### src/rtl/spi_shift_engine.sv
// spi_shift_engine: SPI master data path.
// Accepts a parallel TX word through a valid/ready handshake. Driven by the
// leading/trailing edge strobes of an upstream clock divider, it shifts the
// word out on MOSI and samples MISO into an RX word. It also drives chip
// select and publishes each completed RX word with a one-cycle valid pulse.
module spi_shift_engine #(
    parameter int unsigned DATA_W    = 8,
    parameter int unsigned CPHA      = 0,
    parameter int unsigned MSB_FIRST = 1,
    parameter int unsigned CS_HOLD   = 2
) (
    input  logic              i_clk,
    input  logic              i_rst,
    input  logic [DATA_W-1:0] i_tx_data,
    input  logic              i_tx_vd,
    output logic              o_tx_rdy,
    input  logic              i_lead_edge,
    input  logic              i_trail_edge,
    input  logic              i_miso,
    output logic              o_mosi,
    output logic              o_cs_n,
    output logic              o_busy,
    output logic [DATA_W-1:0] o_rx_data,
    output logic              o_rx_vd
);

    localparam int unsigned CNT_W  = $clog2(2 * DATA_W + 1);
    localparam int unsigned HOLD_W = (CS_HOLD > 1) ? $clog2(CS_HOLD) : 1;

    // Edge count before the final strobe of a word is applied.
    localparam logic [CNT_W-1:0]  LAST_M1   = CNT_W'(2 * DATA_W - 1);
    localparam logic [HOLD_W-1:0] HOLD_LAST = HOLD_W'((CS_HOLD > 0) ? CS_HOLD - 1 : 0);

    typedef enum logic [1:0] {
        ST_IDLE = 2'd0,
        ST_XFER = 2'd1,
        ST_HOLD = 2'd2
    } state_t;

    state_t              state_q, state_d;
    logic [DATA_W-1:0]   tx_sr_q, tx_sr_d;
    logic [DATA_W-1:0]   rx_sr_q, rx_sr_d;
    logic [CNT_W-1:0]    edge_cnt_q, edge_cnt_d;
    logic [HOLD_W-1:0]   hold_cnt_q, hold_cnt_d;
    logic                mosi_q, mosi_d;
    logic                cs_n_q, cs_n_d;
    logic [DATA_W-1:0]   rx_data_q, rx_data_d;
    logic                rx_vd_q, rx_vd_d;
    logic                exit_now;

    // Bit that goes out next on MOSI.
    function automatic logic tx_head(input logic [DATA_W-1:0] w);
        return (MSB_FIRST != 0) ? w[DATA_W-1] : w[0];
    endfunction

    // TX shift register after the head bit has been consumed.
    function automatic logic [DATA_W-1:0] tx_adv(input logic [DATA_W-1:0] w);
        return (MSB_FIRST != 0) ? {w[DATA_W-2:0], 1'b0} : {1'b0, w[DATA_W-1:1]};
    endfunction

    // RX shift register after taking in one MISO bit.
    function automatic logic [DATA_W-1:0] rx_adv(input logic [DATA_W-1:0] w, input logic b);
        return (MSB_FIRST != 0) ? {w[DATA_W-2:0], b} : {b, w[DATA_W-1:1]};
    endfunction

    // State and datapath registers; synchronous reset aborts any transfer.
    always_ff @(posedge i_clk) begin
        if (i_rst) begin
            state_q    <= ST_IDLE;
            tx_sr_q    <= '0;
            rx_sr_q    <= '0;
            edge_cnt_q <= '0;
            hold_cnt_q <= '0;
            mosi_q     <= 1'b0;
            cs_n_q     <= 1'b1;
            rx_data_q  <= '0;
            rx_vd_q    <= 1'b0;
        end else begin
            state_q    <= state_d;
            tx_sr_q    <= tx_sr_d;
            rx_sr_q    <= rx_sr_d;
            edge_cnt_q <= edge_cnt_d;
            hold_cnt_q <= hold_cnt_d;
            mosi_q     <= mosi_d;
            cs_n_q     <= cs_n_d;
            rx_data_q  <= rx_data_d;
            rx_vd_q    <= rx_vd_d;
        end
    end

    // Next-state logic: word acceptance, edge-driven shifting, CS hold and exit.
    always_comb begin
        state_d    = state_q;
        tx_sr_d    = tx_sr_q;
        rx_sr_d    = rx_sr_q;
        edge_cnt_d = edge_cnt_q;
        hold_cnt_d = hold_cnt_q;
        mosi_d     = mosi_q;
        cs_n_d     = cs_n_q;
        rx_data_d  = rx_data_q;
        rx_vd_d    = 1'b0;
        exit_now   = 1'b0;

        case (state_q)
            ST_IDLE: begin
                if (i_tx_vd) begin
                    state_d    = ST_XFER;
                    tx_sr_d    = i_tx_data;
                    rx_sr_d    = '0;
                    edge_cnt_d = '0;
                    cs_n_d     = 1'b0;
                    if (CPHA == 0) begin
                        mosi_d  = tx_head(i_tx_data);
                        tx_sr_d = tx_adv(i_tx_data);
                    end
                end
            end

            ST_XFER: begin
                // A coincident lead+trail is handled as a lead alone.
                if (i_lead_edge) begin
                    if (CPHA == 0) begin
                        rx_sr_d = rx_adv(rx_sr_q, i_miso);
                    end else begin
                        mosi_d  = tx_head(tx_sr_q);
                        tx_sr_d = tx_adv(tx_sr_q);
                    end
                end else if (i_trail_edge) begin
                    if (CPHA == 0) begin
                        if (edge_cnt_q != LAST_M1) begin
                            mosi_d  = tx_head(tx_sr_q);
                            tx_sr_d = tx_adv(tx_sr_q);
                        end
                    end else begin
                        rx_sr_d = rx_adv(rx_sr_q, i_miso);
                    end
                end

                if (i_lead_edge || i_trail_edge) begin
                    edge_cnt_d = edge_cnt_q + 1'b1;
                    if (edge_cnt_q == LAST_M1) begin
                        // With no hold time the HOLD state is skipped so that
                        // completion lands one cycle after the final strobe.
                        if (CS_HOLD == 0) begin
                            exit_now = 1'b1;
                        end else begin
                            state_d    = ST_HOLD;
                            hold_cnt_d = '0;
                        end
                    end
                end
            end

            ST_HOLD: begin
                if (hold_cnt_q == HOLD_LAST) begin
                    exit_now = 1'b1;
                end else begin
                    hold_cnt_d = hold_cnt_q + 1'b1;
                end
            end

            default: begin
                state_d = ST_IDLE;
            end
        endcase

        // Completion publishes the RX word including any shift made this cycle.
        if (exit_now) begin
            state_d   = ST_IDLE;
            rx_data_d = rx_sr_d;
            rx_vd_d   = 1'b1;
            cs_n_d    = 1'b1;
            mosi_d    = 1'b0;
        end
    end

    assign o_tx_rdy  = (state_q == ST_IDLE);
    assign o_busy    = (state_q != ST_IDLE);
    assign o_mosi    = mosi_q;
    assign o_cs_n    = cs_n_q;
    assign o_rx_data = rx_data_q;
    assign o_rx_vd   = rx_vd_q;

endmodule

### config.mk
export PLATFORM = ihp-sg13g2
export DESIGN_NAME = spi_shift_engine
export DESIGN_NICKNAME = d
export VERILOG_FILES = /design/src/rtl/spi_shift_engine.sv
export SDC_FILE = /design/constraint.sdc
export NUM_CORES = 1
export LEC_CHECK = 0
export ABC_AREA = 1
export BUFFER_PORTS_ARGS = -buffer_cell sg13g2_buf_2
export CAP_MARGIN = 20
export CORE_MARGIN = 30
export CORE_UTILIZATION = 48
export CTS_BUF_LIST = sg13g2_buf_8 sg13g2_buf_16
export CTS_CLUSTER_DIAMETER = 60
export DETAILED_ROUTE_END_ITERATION = 8
export PLACE_DENSITY = 0.68
export SYNTH_ARGS = -nofsm -noshare
export SYNTH_HDL_FRONTEND = slang
export SYNTH_SLANG_ARGS = --single-unit
### constraint.sdc
create_clock -name i_clk -period 1.4 [get_ports i_clk]
set_clock_uncertainty 0.2 [all_clocks]
set_input_delay 0.42 -clock i_clk [delete_from_list [all_inputs] [get_ports i_clk]]
set_output_delay 0.42 -clock i_clk [all_outputs]
set_load 0.005 [all_outputs]
==> metrics.yaml, run 1 <==
detailed_routing:
  route.metal4.wl_um: 37
  drc_errors: 0
  vias_per_cell: 4.89
  wl_per_cell_um: 18.2
  ant_nets: 0
  wl_metal3_um: 2400
  drt-total-wl_um: 5270
  first_pass_iters: 4
  wl_metal2_um: 2830
  vias: 1419
  drtIter0Drc: 65
setup_path:
  crit_chain: "nand2_2, nor3_2, nand3_1, buf_1, nand2_2, inv_4, nor2_2, nor2_1"
  crit_top_cell: "nand2_2"
  crit_family: "simple AND/OR/NAND/NOR gates"
  required_ns: 1.25
  critPathSlowestCell: "dfrbpq_1"
  crit_path_end_kind: "flip-flop"
  r2r_slack_ns: 0.14
  arrival_ns: 1.11
  path_class: "flip-flop to flip-flop"
  critPathMaxFanout: 8
  path_buf_inv: 2
  slowest_delay_ns: 0.20
  critical_path.startpoint_type: "flip-flop"
  rr_worst_depth: 8
  worstReg2RegStart: "edge_cnt_q[1]"
  timing.rr.end: "tx_sr_q[5]"
grt:
  grtUsageTotal: 0.0401
  grt_max_degree: 9
  overflow: 0
  antenna_found_initial: 0
  grt_pass1_wl_um: 8650
  grt_pass1_vias: 1524
timing:
  drv_fanout: 0
  tns_ns: 0
  min_period_ns: 1.26
  hold_viol_final: 0
  setup_violations: 0
  fmax_ghz: 0.793
  max_slew.worst_pin.slew_ns: 0.221
  period_share: 0.901
  rsz0062_at_grt: "no"
  relSlewSlack: 0.912
  drv_slew: 0
floorplan:
  num_tap_cells: 0
  initial_core_util: 0.486
  die_h_um: 140
  dieArea_mm2: 0.0196
  die_x_um: 140
  io_pins: 27
  core-area_mm2: 0.00633
  rows: 21
status:
  status: "completed"
layout:
  mostFrequentLayoutCells: "inv_1, dfrbpq_1, tiehi, nand2_1, buf_2"
  multi_input_area_mm2: 0.00117
  area_growth_syn_to_layout_pct: 27.2
  final_common_cell: "inv_1"
  drive_above_1_share: 0.207
  final_nets: 300
  fill_cells: 355
  instances_no_fill: 290
  seq_area_mm2: 0.00167
  diodes: 0
hold_path:
  hp-class: "flip-flop to flip-flop"
  min_from: "edge_cnt_q[2]"
  holdPathEnd: "edge_cnt_q[2]"
  holdPathStages: 2
job:
  max_cap_viol_count: 0
pwr:
  power_density_mw_per_mm2: 586
  power_mw: 2.29
  max-vdd-ir-drop_mv: 7.68
  power_leakage_nw: 169
logic_synthesis:
  seq_area_frac_synth: 0.542
  yosys.cell_types.count: 22
  yosys_register_bits: 34
  synth_area_leaders: "dfrbpq_1, nand2_1, o21ai_1, inv_1, a21oi_1"
  netlist_instances: 205
  avgSynthCellArea_um2: 15.0
  yosysTopAreaCell: "dfrbpq_1"
  synth_area_mm2: 0.00307
  yosysWarnings: 1
  yosysTopAreaCellShare: 0.542
clocking:
  clk_pin_slew_ns: 0.03
  clock_sinks: 34
  clk_path_buf_depth: 2
  htreeDepth: 3
  cts_tree: "done"
  post_cts_resized: 0
  postCtsSetupBuffers: 0
  cts_root_buffer: "buf_8"
  numCtsBuffers: 9
  cts_hold_buffers: 0
  clock_latency_ns: 0.17
placed_design:
  dp_hpwl_um: 4100
  gp_congestion: 0.482
  numPortBuffers: 26
  dp_cells: 275
==> cell families (layout without fill, tap and decap cells) <==
group	count (synthesis)	after routing	share of synthesized area
other	1	34	0.00236
AO/OA/AOI/OAI	38	38	0.113
buffers and inverters	37	89	0.0744
XOR/XNOR	1	1	0.00473
AND/OR/NAND/NOR	94	94	0.263
flip-flops	34	34	0.542
==> layer usage <==
| metal | part of all wire | vias to the layer above | global-route usage |
|---|---|---|---|
| Metal3 | 0.46 | 12 | 0.0677 |
| Metal5 | 0 | - | 0 |
| Metal2 | 0.54 | 604 | 0.0959 |
| Metal4 | 0.0070 | 0 | 0 |
| Metal1 | - | 803 | - |
==> registers in the layout, summed over array words and instances, names as in the netlist <==
signal,flops
tx_sr_q,7
o_mosi,1
o_rx_data,8
rx_sr_q,8
edge_cnt_q,5
hold_cnt_q,1
o_rx_vd,1
state_q,2
o_cs_n,1
==> power by group <==
| part | internal, mW | switching (mW) |
|---|---|---|
| clock network | 0.484 | 0.277 |
| logic | 0.0724 | 0.0924 |
| registers | 1.35 | 0.0126 |
==> worst max-delay path by stage <==
| stage | from | slack (ns) | cells after the start | end |
|---|---|---|---|---|
| after CTS | edge_cnt_q[1] | 0.14 | 8 | tx_sr_q[5] |
| after detailed placement | i_lead_edge | -0.006 | 8 | o_rx_data[0] |
| after global placement | i_lead_edge | 0.03 | 8 | o_rx_data[2] |
| after global routing | edge_cnt_q[1] | 0.06 | 8 | tx_sr_q[5] |
| after floorplan | i_lead_edge | 0.17 | 6 | edge_cnt_q[1] |
| final | edge_cnt_q[1] | 0.14 | 8 | tx_sr_q[5] |
==> worst register-to-register path: cells and delay by family (launching register included) <==
family                 cells  stage delay [ns]
flip-flops                 1             0.20
AND/OR/NAND/NOR            6             0.52
buffers and inverters      2             0.24
==> layout make-up <==
| type | count | area share |
|---|---|---|
| sequential | 34 | 0.426 |
| tie | 34 | 0.0632 |
| inverter | 32 | 0.0464 |
| timing repair buffer | 42 | 0.102 |
| multi-input combinational | 133 | 0.300 |
| clock buffer | 9 | 0.0543 |
| clock inverter | 6 | 0.00836 |
==> cells in the mapped netlist <==
| cell type | n |
|---|---|
| a21o_1 | 1 |
| a21oi_1 | 16 |
| and2_1 | 8 |
| buf_1 | 2 |
| buf_2 | 2 |
| buf_4 | 1 |
| dfrbpq_1 | 34 |
| inv_1 | 30 |
| inv_2 | 1 |
| inv_4 | 1 |
| nand2_1 | 30 |
| nand2_2 | 5 |
| nand2b_1 | 3 |
| nand3_1 | 12 |
| nor2_1 | 15 |
| nor2_2 | 11 |
| nor2b_1 | 8 |
| nor3_1 | 1 |
| nor3_2 | 1 |
| o21ai_1 | 21 |
| tiehi | 1 |
| xnor2_1 | 1 |
==> through the flow <==
step / hold WS [ns] / area (µm²) / setup WS, ns / utilization
2_1_floorplan: 0.0616 / 3310 / 0.174 / -
3_3_place_gp: 0.0751 / 3660 / 0.0278 / 0.579
3_5_place_dp: 0.0734 / 3660 / -0.00638 / 0.579
4_1_cts: 0.0807 / 3910 / 0.141 / 0.618
5_1_grt: 0.0957 / 3910 / 0.0643 / 0.618
6_report: 0.0770 / 3910 / 0.139 / 0.618
Note: power is estimated with default switching activity, not from simulation.
==> run 2, diff against run 1 <==
--- a/config.mk
+++ b/config.mk
@@ -14,6 +14,7 @@
 export CTS_CLUSTER_DIAMETER = 60
 export DETAILED_ROUTE_END_ITERATION = 8
 export PLACE_DENSITY = 0.68
+export SLEW_MARGIN = 40
 export SYNTH_ARGS = -nofsm -noshare
 export SYNTH_HDL_FRONTEND = slang
 export SYNTH_SLANG_ARGS = --single-unit
==> constraint.sdc (replaced) <==
create_clock -name i_clk -period 1.6 [get_ports i_clk]
set_clock_uncertainty 0.2 [all_clocks]
set_input_delay 0.48 -clock i_clk [delete_from_list [all_inputs] [get_ports i_clk]]
set_output_delay 0.48 -clock i_clk [all_outputs]
set_load 0.02 [all_outputs]
==> run 2 against run 1 <==
Effect of this change: non-clock buffer count is 6 lower; die area unchanged; power fell by 13%; wire length fell by 0.93%; first-iteration DRC count down 22%; register-to-register slack improved by 0.08 ns; clock power is 12% lower; worst hold slack gained 0.0041 ns; core utilization fell by 1.4 points; critical path type is now primary input to flip-flop; sequential cell count is the same; via count shrank 4.0%.
==> metrics.yaml, run 2 (synthesis gave the netlist of run 1 again) <==
timing:
  tns_ns: 0
  relSlewSlack: 0.822
  drv_slew: 0
  setup_violations: 0
  drv_fanout: 0
  fmax_ghz: 0.715
  hold_viol_final: 0
  setup_slack_ns: 0.201
  whs_ns: 0.0811
  rsz0062_at_grt: "no"
  min_period_ns: 1.40
  period_share: 0.874
  max_slew.worst_pin.slew_ns: 0.446
clocking:
  cts_hold_buffers: 0
  clk_pin_slew_ns: 0.03
  cts_root_buffer: "buf_8"
  clk_path_buf_depth: 2
  post_cts_resized: 0
  clock_latency_ns: 0.17
  postCtsSetupBuffers: 0
  clock_sinks: 34
  htreeDepth: 3
  numCtsBuffers: 9
  cts_tree: "done"
layout:
  multi_input_area_mm2: 0.00117
  area_growth_syn_to_layout_pct: 24.3
  final_common_cell: "inv_1"
  fill_cells: 356
  seq_area_mm2: 0.00167
  final_nets: 294
  mostFrequentLayoutCells: "inv_1, dfrbpq_1, tiehi, nand2_1, buf_2"
  final_core_util: 0.604
  drive_above_1_share: 0.194
  diodes: 0
grt:
  grt_pass1_wl_um: 8600
  overflow: 0
  grt_pass1_vias: 1470
  grtUsageTotal: 0.0400
  grt_max_degree: 9
  antenna_found_initial: 0
setup_path:
  crit_path_start: "i_lead_edge"
  crit_path_end_kind: "flip-flop"
  arrival_ns: 1.25
  r2r_slack_ns: 0.22
  critPathMaxFanout: 8
  critPathSlowestCell: "o21ai_1"
  slowest_delay_ns: 0.38
  endpoint: "o_rx_data[0]"
  cp_num_cells: 6
  crit_top_cell: "o21ai_1"
  required_ns: 1.45
  rr_worst_depth: 6
  path_buf_inv: 2
  timing.rr.end: "o_rx_data[0]"
  crit_family: "compound AO/OA/AOI/OAI gates"
  worstReg2RegStart: "state_q[1]"
  crit_chain: "buf_2, inv_1, o21ai_1, o21ai_1, nand2_1, o21ai_1"
  path_class: "primary input to flip-flop"
  critical_path.startpoint_type: "primary input"
floorplan:
  rows: 21
  die_h_um: 140
  num_tap_cells: 0
  core-area_mm2: 0.00633
  initial_core_util: 0.486
  die_x_um: 140
  dieArea_mm2: 0.0196
  io_pins: 27
job:
  max_cap_viol_count: 0
detailed_routing:
  wl_per_cell_um: 18.4
  top_layer_used: "Metal4"
  first_pass_iters: 4
  wl_metal2_um: 2860
  route.metal4.wl_um: 40
  drtIter0Drc: 51
  drt-total-wl_um: 5220
  drc_errors: 0
  wl_metal3_um: 2320
  vias: 1362
  vias_per_cell: 4.80
  ant_nets: 0
pwr:
  power_leakage_nw: 171
  power_density_mw_per_mm2: 523
  max-vdd-ir-drop_mv: 3.52
placed_design:
  numPortBuffers: 26
  dp_hpwl_um: 4050
  dp_slack_ns: 0.0144
  gp_congestion: 0.482
hold_path:
  hp-class: "flip-flop to flip-flop"
status:
  status: "completed"
[run 2: cell types whose count changed in the layout (fill, tap and decap cells not counted)]
cell	change
buf_8	-2
buf_4	-1
buf_1	-1
buf_2	-2
[run 2: per-layer routing]
metal	vias up	track usage
Metal2	560	0.0971
Metal5	-	0
Metal3	12	0.0663
Metal4	0	0
Metal1	790	-
[run 2: worst min path at each step]
stage | slack, ns | endpoint | cells after the start | startpoint
after detailed placement | 0.08 | edge_cnt_q[2] | 2 | edge_cnt_q[2]
after floorplan | 0.06 | edge_cnt_q[2] | 2 | edge_cnt_q[2]
after global placement | 0.08 | edge_cnt_q[2] | 2 | edge_cnt_q[2]
after global routing | 0.1 | edge_cnt_q[2] | 2 | edge_cnt_q[2]
final | 0.08 | edge_cnt_q[2] | 2 | edge_cnt_q[2]
after CTS | 0.09 | edge_cnt_q[2] | 2 | edge_cnt_q[2]
[run 2: through the flow]
stage	cell area (µm²)	power, mW	instances
global placement	3570	1.34	269
finish	3820	2.00	284
CTS	3820	2.02	284
detailed placement	3570	1.34	269
floorplan	3310	1.30	238
global route	3820	2.07	284
[run 2: final cells by class]
cell class | instances | area share
flip-flops and latches | 34 | 0.436
multi-input cells | 133 | 0.306
repair buffers | 36 | 0.0812
tie cells | 34 | 0.0646
clock buffers | 9 | 0.0556
inverters | 32 | 0.0475
clock inverters | 6 | 0.00855
[run 2: power breakdown]
part,switching (mW),internal [mW]
Clock,0.243,0.423
Sequential,0.0107,1.18
Combinational,0.0846,0.0527
Total,0.338,1.66
[run 2: worst register-to-register path, stage delays in order (launching register included)]
cell and delay, ns:
dfrbpq_1 0.21, inv_2 0.06, nand2_2 0.13, o21ai_1 0.41, o21ai_1 0.15, nand2_1 0.06, o21ai_1 0.05
==> run 3, diff against run 2 <==
--- a/config.mk
+++ b/config.mk
@@ -6,14 +6,14 @@
 export NUM_CORES = 1
 export LEC_CHECK = 0
 export ABC_AREA = 1
-export BUFFER_PORTS_ARGS = -buffer_cell sg13g2_buf_2
 export CAP_MARGIN = 20
 export CORE_MARGIN = 30
 export CORE_UTILIZATION = 48
 export CTS_BUF_LIST = sg13g2_buf_8 sg13g2_buf_16
 export CTS_CLUSTER_DIAMETER = 60
 export DETAILED_ROUTE_END_ITERATION = 8
-export PLACE_DENSITY = 0.68
+export DONT_BUFFER_PORTS = 1
+export PLACE_DENSITY = 0.64
 export SLEW_MARGIN = 40
 export SYNTH_ARGS = -nofsm -noshare
 export SYNTH_HDL_FRONTEND = slang
==> run 3 against run 2 <==
Effect of this change: critical path depth decreased by 4; fmax increased by 2.1%; sequential power about the same; critical endpoint is now o_busy.
==> metrics.yaml, run 3 (synthesis gave the netlist of run 1 again) <==
status:
  status: "completed"
clocking:
  cts_hold_buffers: 0
  post_cts_resized: 0
  clk_pin_slew_ns: 0.03
  clock_latency_ns: 0.17
  numCtsBuffers: 9
  cts_root_buffer: "buf_8"
  htreeDepth: 3
  postCtsSetupBuffers: 0
  clock_sinks: 34
  clk_path_buf_depth: 2
  cts_tree: "done"
setup_path:
  required_ns: 0.92
  crit_path_end_kind: "output pin"
  path_class: "flip-flop to output pin"
  arrival_ns: 0.69
  critical_path.startpoint_type: "flip-flop"
  critPathMaxFanout: 4
timing:
  rsz0062_at_grt: "no"
  whs_ns: 0.0864
  fmax_ghz: 0.730
  min_period_ns: 1.37
  period_share: 0.856
  drv_slew: 0
  tns_ns: 0
  drv_fanout: 0
  relSlewSlack: 0.823
  hold_viol_final: 0
  setup_slack_ns: 0.230
  setup_violations: 0
  max_slew.worst_pin.slew_ns: 0.445
floorplan:
  io_pins: 27
  die_h_um: 140
  dieArea_mm2: 0.0196
  initial_core_util: 0.486
  rows: 21
  num_tap_cells: 0
  die_x_um: 140
  core-area_mm2: 0.00633
job:
  max_cap_viol_count: 0
pwr:
  power.net_switching_mw: 0.319
  max-vdd-ir-drop_mv: 4.26
  pwr-share-comb: 0.058
  internal_power_mw: 1.65
  power_leakage_nw: 183
  seqPwrFrac: 0.610
  power_mw: 1.97
  clkPwrFrac: 0.332
  power_density_mw_per_mm2: 550
  swShare: 0.162
detailed_routing:
  ant_nets: 0
  wl_per_cell_um: 20.1
  first_pass_iters: 4
  drt-total-wl_um: 5180
  vias_per_cell: 5.00
  drtIter0Drc: 60
  vias: 1284
  drc_errors: 0
placed_design:
  numPortBuffers: 0
  gp_congestion: 0.481
  dp_hpwl_um: 4130
  placed_cell_area_mm2: 0.00333
  dp_cells: 242
  dp_slack_ns: 0.0904
layout:
  area_growth_syn_to_layout_pct: 16.4
  drive_above_1_share: 0.109
  final_common_cell: "inv_1"
  final_core_util: 0.565
  diodes: 0
  final_nets: 267
  fin_area_mm2: 0.00357
  fill_cells: 369
  instances_no_fill: 257
  mostFrequentLayoutCells: "inv_1, dfrbpq_1, tiehi, nand2_1, o21ai_1"
grt:
  overflow: 0
  grt_pass1_wl_um: 7960
  antenna_found_initial: 0
  grtUsageTotal: 0.0380
  grt_pass1_vias: 1313
  grt_max_degree: 9
hold_path:
  hp-class: "flip-flop to flip-flop"
==> run 3: cell count changes in the layout (fill, tap and decap cells not counted), sizes merged <==
cell	before	now
buf	45	18
==> run 3: area by class of cell <==
type	count	area (µm²)	area share
clock buffers	9	212	0.0594
multi-input cells	133	1170	0.327
tie cells	34	247	0.0690
repair buffers	9	65.3	0.0183
clock inverters	6	32.7	0.00914
inverters	32	181	0.0508
flip-flops and latches	34	1670	0.466
==> run 3: path summary, 6_finish.rpt <==
path                 start            end  slack (ns)  depth (start not counted)
max             state_q[1]         o_busy        0.23                          2
min          edge_cnt_q[2]  edge_cnt_q[2]        0.09                          2
max reg2reg     state_q[1]   o_rx_data[1]        0.25                          6
min reg2reg  edge_cnt_q[2]  edge_cnt_q[2]        0.09                          2
==> run 3: power groups by stage <==
stage	combinational, mW	sequential [mW]	clock [mW]
final	0.115	1.20	0.653
after global routing	0.130	1.20	0.706
after detailed placement	0.114	1.21	0
after global placement	0.114	1.21	0
after floorplan	0.0936	1.20	0
after CTS	0.115	1.20	0.670
==> run 3: per-layer routing <==
layer | up-vias | track usage | wire [µm]
Metal3 | 10 | 0.0612 | 2380
Metal5 | - | 0 | 0
Metal4 | 0 | 0 | 45
Metal1 | 730 | - | -
Metal2 | 544 | 0.0943 | 2750
==> run 3: critical path, stage by stage (launching register included) <==
cell      delay, ns
dfrbpq_1       0.20
nor2_2         0.17
inv_1          0.15
